File: src/rtl/apb_pkg.sv
// apb_pkg
//   Shared APB definitions: FSM state encoding and the {PSEL, PENABLE}
//   phase codes used to classify each bus cycle.
package apb_pkg;

   typedef enum logic {
      ST_IDLE   = 1'b0,
      ST_ACCESS = 1'b1
   } apb_state_t;

   // Phase codes are {PSEL, PENABLE}
   localparam logic [1:0] PH_IDLE   = 2'b00;
   localparam logic [1:0] PH_SETUP  = 2'b10;
   localparam logic [1:0] PH_ACCESS = 2'b11;

endpackage

File: src/rtl/mem_sp_ram.sv
// mem_sp_ram
//   Single-port RAM, DEPTH x WIDTH, synchronous write, combinational read.
//   Contents are deliberately not reset.
// Ports:
//   clk   - write clock
//   we    - write enable, sampled on the rising edge of clk
//   addr  - word address, shared by read and write
//   wdata - write data
//   rdata - read data, combinational from addr
module mem_sp_ram #(
   parameter int DEPTH = 64,
   parameter int WIDTH = 32,
   parameter int AW    = 6
) (
   input  logic             clk,
   input  logic             we,
   input  logic [AW-1:0]    addr,
   input  logic [WIDTH-1:0] wdata,
   output logic [WIDTH-1:0] rdata
);

   logic [WIDTH-1:0] mem [0:DEPTH-1];

   always_ff @(posedge clk) begin
      if (we) begin
         mem[addr] <= wdata;
      end
   end

   assign rdata = mem[addr];

endmodule

File: src/rtl/apb_mem_slave.sv
// apb_mem_slave
//   APB3 slave backed by a MEM_DEPTH-word RAM, with a fixed number of wait
//   states per transfer and a protocol-violation pulse output.
// Ports:
//   PCLK, PRESETn              - clock, async active-low reset
//   PSEL, PENABLE, PWRITE      - APB3 control
//   PADDR, PWDATA              - APB3 request address / write data
//   PREADY, PRDATA, PSLVERR    - APB3 response (all registered)
//   protocol_error             - one-cycle pulse per detected violation
//
// state     | meaning
// ----------+--------------------------------------------------------------
// ST_IDLE   | no transfer in flight; waiting for a setup phase
// ST_ACCESS | request latched; counting wait states, then completing
module apb_mem_slave
   import apb_pkg::*;
#(
   parameter int                    DATA_WIDTH  = 32,
   parameter int                    ADDR_WIDTH  = 32,
   parameter int                    MEM_DEPTH   = 64,
   parameter logic [ADDR_WIDTH-1:0] BASE_ADDR   = '0,
   parameter int                    WAIT_CYCLES = 2
) (
   input  logic                  PCLK,
   input  logic                  PRESETn,
   input  logic                  PSEL,
   input  logic [ADDR_WIDTH-1:0] PADDR,
   input  logic                  PENABLE,
   input  logic                  PWRITE,
   input  logic [DATA_WIDTH-1:0] PWDATA,
   output logic                  PREADY,
   output logic [DATA_WIDTH-1:0] PRDATA,
   output logic                  PSLVERR,
   output logic                  protocol_error
);

   localparam int                  IDX_W     = (MEM_DEPTH > 1) ? $clog2(MEM_DEPTH) : 1;
   localparam logic [ADDR_WIDTH:0] ADDR_LO   = {1'b0, BASE_ADDR};
   localparam logic [ADDR_WIDTH:0] ADDR_SPAN = (ADDR_WIDTH+1)'(4 * MEM_DEPTH);
   localparam logic [3:0]          WAIT_INIT = 4'(WAIT_CYCLES);

   apb_state_t state, state_next;

   logic [ADDR_WIDTH-1:0] addr_q;
   logic                  write_q;
   logic [DATA_WIDTH-1:0] wdata_q;
   logic [3:0]            wait_cnt;

   logic [1:0]            phase;
   logic                  do_setup, do_complete, do_abort, err_next, set_ready;

   logic [ADDR_WIDTH-1:0] sel_addr;
   logic                  sel_write;
   logic [ADDR_WIDTH:0]   addr_off;
   logic                  addr_ok;
   logic [IDX_W-1:0]      ram_addr;
   logic [DATA_WIDTH-1:0] ram_rdata;
   logic                  ram_we;

   assign phase = {PSEL, PENABLE};

   // In IDLE the response may be produced at the setup edge (zero wait
   // states), so decode the live bus; otherwise use the latched request.
   assign sel_addr  = (state == ST_IDLE) ? PADDR  : addr_q;
   assign sel_write = (state == ST_IDLE) ? PWRITE : write_q;

   // One extra bit catches addresses below BASE_ADDR as a borrow.
   assign addr_off = {1'b0, sel_addr} - ADDR_LO;
   assign addr_ok  = (sel_addr[1:0] == 2'b00) && !addr_off[ADDR_WIDTH] &&
                     (addr_off < ADDR_SPAN);
   assign ram_addr = IDX_W'(addr_off >> 2);

   always_ff @(posedge PCLK or negedge PRESETn) begin
      if (!PRESETn) begin
         state <= ST_IDLE;
      end else begin
         state <= state_next;
      end
   end

   always_comb begin
      state_next  = state;
      do_setup    = 1'b0;
      do_complete = 1'b0;
      do_abort    = 1'b0;
      err_next    = 1'b0;
      set_ready   = 1'b0;
      case (state)
         ST_IDLE: begin
            if (phase == PH_SETUP) begin
               do_setup   = 1'b1;
               set_ready  = (WAIT_CYCLES == 0);
               state_next = ST_ACCESS;
            end else if (phase == PH_ACCESS) begin
               err_next = 1'b1;
            end
         end
         ST_ACCESS: begin
            if (phase != PH_ACCESS) begin
               do_abort   = 1'b1;
               err_next   = 1'b1;
               state_next = ST_IDLE;
            end else if (PREADY) begin
               do_complete = 1'b1;
               state_next  = ST_IDLE;
            end else begin
               set_ready = (wait_cnt == 4'd1);
            end
         end
         default: state_next = ST_IDLE;
      endcase
   end

   // Memory is only ever written at the completion edge of a valid write.
   assign ram_we = do_complete && write_q && addr_ok;

   always_ff @(posedge PCLK or negedge PRESETn) begin
      if (!PRESETn) begin
         addr_q         <= '0;
         write_q        <= 1'b0;
         wdata_q        <= '0;
         wait_cnt       <= '0;
         PREADY         <= 1'b0;
         PSLVERR        <= 1'b0;
         PRDATA         <= '0;
         protocol_error <= 1'b0;
      end else begin
         protocol_error <= err_next;

         if (do_setup) begin
            addr_q   <= PADDR;
            write_q  <= PWRITE;
            wdata_q  <= PWDATA;
            wait_cnt <= WAIT_INIT;
         end else if (do_abort) begin
            wait_cnt <= '0;
         end else if (state == ST_ACCESS && wait_cnt != 4'd0) begin
            wait_cnt <= wait_cnt - 4'd1;
         end

         if (do_complete || do_abort) begin
            PREADY  <= 1'b0;
            PSLVERR <= 1'b0;
            PRDATA  <= '0;
         end else if (set_ready) begin
            PREADY  <= 1'b1;
            PSLVERR <= !addr_ok;
            PRDATA  <= (addr_ok && !sel_write) ? ram_rdata : '0;
         end
      end
   end

   mem_sp_ram #(
      .DEPTH (MEM_DEPTH),
      .WIDTH (DATA_WIDTH),
      .AW    (IDX_W)
   ) u_ram (
      .clk   (PCLK),
      .we    (ram_we),
      .addr  (ram_addr),
      .wdata (wdata_q),
      .rdata (ram_rdata)
   );

endmodule

File: config.mk
export PLATFORM = asap7
export DESIGN_NAME = apb_mem_slave
export DESIGN_NICKNAME = d
export VERILOG_FILES = /design/src/rtl/apb_pkg.sv /design/src/rtl/mem_sp_ram.sv /design/src/rtl/apb_mem_slave.sv
export SDC_FILE = /design/constraint.sdc
export NUM_CORES = 2
export LEC_CHECK = 0
export BUFFER_PORTS_ARGS = -buffer_cell BUFx2_ASAP7_75t_R
export CORE_MARGIN = 3
export CORE_UTILIZATION = 50
export CORNER = BC
export DETAILED_ROUTE_END_ITERATION = 10
export GPL_ROUTABILITY_DRIVEN = 0
export PLACE_DENSITY = 0.77
export SETUP_SLACK_MARGIN = 40.0
export SYNTH_ARGS = -nofsm -noshare
export SYNTH_HDL_FRONTEND = slang
export SYNTH_SLANG_ARGS = --single-unit
File: constraint.sdc
# times in ps, capacitances in fF
create_clock -name PCLK -period 380 [get_ports PCLK]
set_clock_uncertainty 10 [all_clocks]
set_input_delay 38 -clock PCLK [delete_from_list [all_inputs] [get_ports PCLK]]
set_output_delay 38 -clock PCLK [all_outputs]
set_load 2 [all_outputs]
==> reports/results.tsv <==
stage	metric	value	unit
outcome	outcome	complete, no violations	
yosys	avgSynthCellArea	0.143	µm²
global_routing	first_global_vias	95888	
die	start_util	50.4	%
job	drv_cap	0	
die	die_w	61.2	µm
placement	dpl.hpwl	28300	µm
yosys	synth_area	0.00152	mm²
critical_path	critical_path_class	flip-flop to flip-flop	
finish	nFillCells	12797	
critical_path	end_kind	flip-flop	
timing	min_period_over_period	96.9	%
worst_hold_path	min_path_cells	8	
power	clkPwrFrac	39.6	%
timing	rsz0062_at_grt	yes	
cts	clockBufferDepth	3	
critical_path	rrSetupSlack	12	ps
route	vias	111093	
timing	period_minus_slack	368	ps
power	total_power	19.6	mW
finish	syn2layout_area_growth	7.54	%
cts	cts_made_buffers	108	
timing	maxSlewHeadroom	34.7	%
route	via_per_inst	9.56	
power	power_per_cell_area	12000	mW/mm²
critical_path	cp_slowest_cell	DFFASRHQNx1	
yosys	yosysWarnings	1	
worst_hold_path	hold_path.class	primary input to flip-flop	
timing	maxSlewViolCount	0	
yosys	synthTopCellsByArea	DFFHQNx1 39%, AOI21x1 16%, AND3x1 8.9%	
timing	max_freq	2720	MHz
critical_path	slowest_delay	67	ps
yosys	seq_area_frac_synth	41.9	%
critical_path	rr_worst_depth	9	
finish	drive_above_1_share	39.2	%
route	wl_per_cell	3.80	µm
timing	finalSetupTns	0	ps
critical_path	r2r-start	addr_q[2]$_DFFE_PN0P_	
critical_path	reg2reg_to	PRDATA[23]$_DFFE_PN0P_	
route	antenna_left	0	
timing	setup_ws	11.8	ps
global_routing	grt.total_usage	13.1	%
route	drt_iter0_drc	2730	
worst_hold_path	whs_endpoint	write_q$_DFFE_PN0P_	
timing	fin_hold_ws	20.2	ps
yosys	ys_ff_latch	2153	
yosys	synth_cell_types	36	
cts	root_buffer	BUFx16f	
power	seq_power_share	44.0	%
critical_path	crit_fanout	65	
worst_hold_path	worstHoldStart	PWRITE	
yosys	synth_commonest_cells	2052 x AOI21x1, 2048 x DFFHQNx1, 1545 x AND3x1	
yosys	ys_async_sr_fraction	4.88	%
global_routing	grt_pass1_wl	61200	µm
timing	hold_violations	0	
yosys	yosysMostFrequentCell	AOI21x1	
critical_path	cpLargestDelayFamily	compound AO/OA/AOI/OAI gates	
route	m2_length	13500	µm
placement	port_buffers	103	
critical_path	worstPathCellList	OR2x6, BUFx3, BUFx10, AND3x1, OA33x2, OA221x2, OA22x2, AND4x1, OAI22x1	
yosys	synth_top_area_share	39.3	%
placement	post-place-ws	20.3	ps
critical_path	crit_path_start_kind	flip-flop	
route	wl_m4	7810	µm
die	dieArea	0.00374	mm²
power	combPwrFrac	16.4	%
cts	cts_tree	done	
global_routing	grt_max_degree	115	
power	switchingPower	5.52	mW
finish	instances_no_fill	11616	
finish	diodes	0	
critical_path	critical_path_arrival	426	ps
placement	placedCellCount	10863	
die	core	0.00302	mm²
power	sw_frac_of_total	28.2	%
route	m3_length	21100	µm
die	num_rows	203	
global_routing	grt_overflow	0	
yosys	yosysTopAreaCell	DFFHQNx1	
die	io_pins	104	
timing	worstMarginPinSlew	209	ps
power	ir_drop	6.50	mV
cts	clkSlewWorstSetupHoldPaths	16	ps
cts	clkLatencyLatePin	93	ps
critical_path	required	438	ps
yosys	postSynthCellCount	10656	
route	firstDrtPassIters	5	
cts	clock_sinks	2153	
critical_path	crit_buf_inv	2	
cts	htree_num_levels	3	
route	drc_errors	0	
timing	setup_violations	0	
route	routed_wl	44200	µm
finish	fin_nets	10980	
power	leakage	1200	nW
power	intPower	14.1	mW
yosys	ys.flop_type	DFFHQNx1	
die	die_h	61.2	µm
==> sequential cells by signal (all words and copies together) (netlist names) <==
| register | cells |
|---|---|
| addr_q | 32 |
| wdata_q | 32 |
| u_ram.mem | 2048 |
| PREADY | 1 |
| protocol_error | 1 |
| write_q | 1 |
| PRDATA | 32 |
| wait_cnt | 4 |
| state | 1 |
| PSLVERR | 1 |
==> how the worst max path moves through the flow <==
stage	end	from	depth (start not counted)	slack [ps]
3_5_place_dp	u_ram.mem[24][20]$_DFFE_PP_	PADDR[8]	10	20
6_report	PRDATA[23]$_DFFE_PN0P_	addr_q[2]$_DFFE_PN0P_	9	12
4_1_cts	PRDATA[30]$_DFFE_PN0P_	state$_DFF_PN0_	10	36
2_1_floorplan	u_ram.mem[22][16]$_DFFE_PP_	PADDR[8]	9	91
5_1_grt	PRDATA[23]$_DFFE_PN0P_	state$_DFF_PN0_	10	24
3_3_place_gp	u_ram.mem[24][20]$_DFFE_PP_	PADDR[8]	10	22
==> tightest hold or removal path: cells and delay by family <==
kind / cells / cell delay [ps]
buffers and inverters: 7 / 83
AO/OA/AOI/OAI: 1 / 14
==> kinds of logic after synthesis <==
family	share of synthesized area, %
flip-flops	41.9
XOR/XNOR	0.0105
other	0.00288
AND/OR/NAND/NOR	20.7
buffers and inverters	6.80
AO/OA/AOI/OAI	30.6
==> cell usage in the layout, fill, tap and decap left out, drive strengths merged, types with 128 or more instances in the layout <==
cell type,instances
AO21,578
DFFHQN,2048
OA21,514
BUF,1435
AND3,1545
OA22,128
AOI21,2052
OA33,256
OA221,256
AND2,1600
==> final cells by class <==
| cell class | count | area, µm² | area share [%] |
|---|---|---|---|
| clock buffer | 158 | 56.5 | 3.45 |
| tie | 105 | 4.59 | 0.281 |
| timing repair buffer | 1277 | 128 | 7.81 |
| tap | 611 | 17.8 | 1.09 |
| clock inverter | 46 | 4.80 | 0.293 |
| multi-input combinational | 7214 | 785 | 48.0 |
| inverter | 52 | 2.32 | 0.142 |
| sequential | 2153 | 637 | 38.9 |
==> power groups by stage <==
stage               Clock [mW]  Combinational, mW  Sequential (mW)
floorplan                    0               2.25             8.78
global placement             0               2.87             8.92
detailed placement           0               2.88             8.93
CTS                       7.70               3.03             8.63
global route              7.93               3.24             8.61
finish                    7.75               3.21             8.63
==> through the flow <==
step	instance area, µm²	utilization (%)
after floorplan	1530	-
after global placement	1520	50.3
after detailed placement	1520	50.3
after CTS	1620	53.5
after global routing	1640	54.2
final	1640	54.2
==> routing by layer <==
layer / vias to the layer above / share of wire [%] / global-route usage (%)
M7: - / 0.029 / 0.0322
M1: 38191 / - / -
M5: 35 / 4.1 / 3.52
M3: 10649 / 48 / 26.2
M2: 61352 / 30 / 29.2
M6: 4 / 0.091 / 0.0212
M4: 862 / 18 / 5.00
==> what timing repair did <==
action	in CTS	in global routing
setup endpoints to repair	948	799
hold endpoints to repair	172	0
cloned	7	52
hold buffers	424	0
gates resized for setup	60	223
pin swaps	12	60
setup buffers	21	45
(Power assumes the default switching activity.)
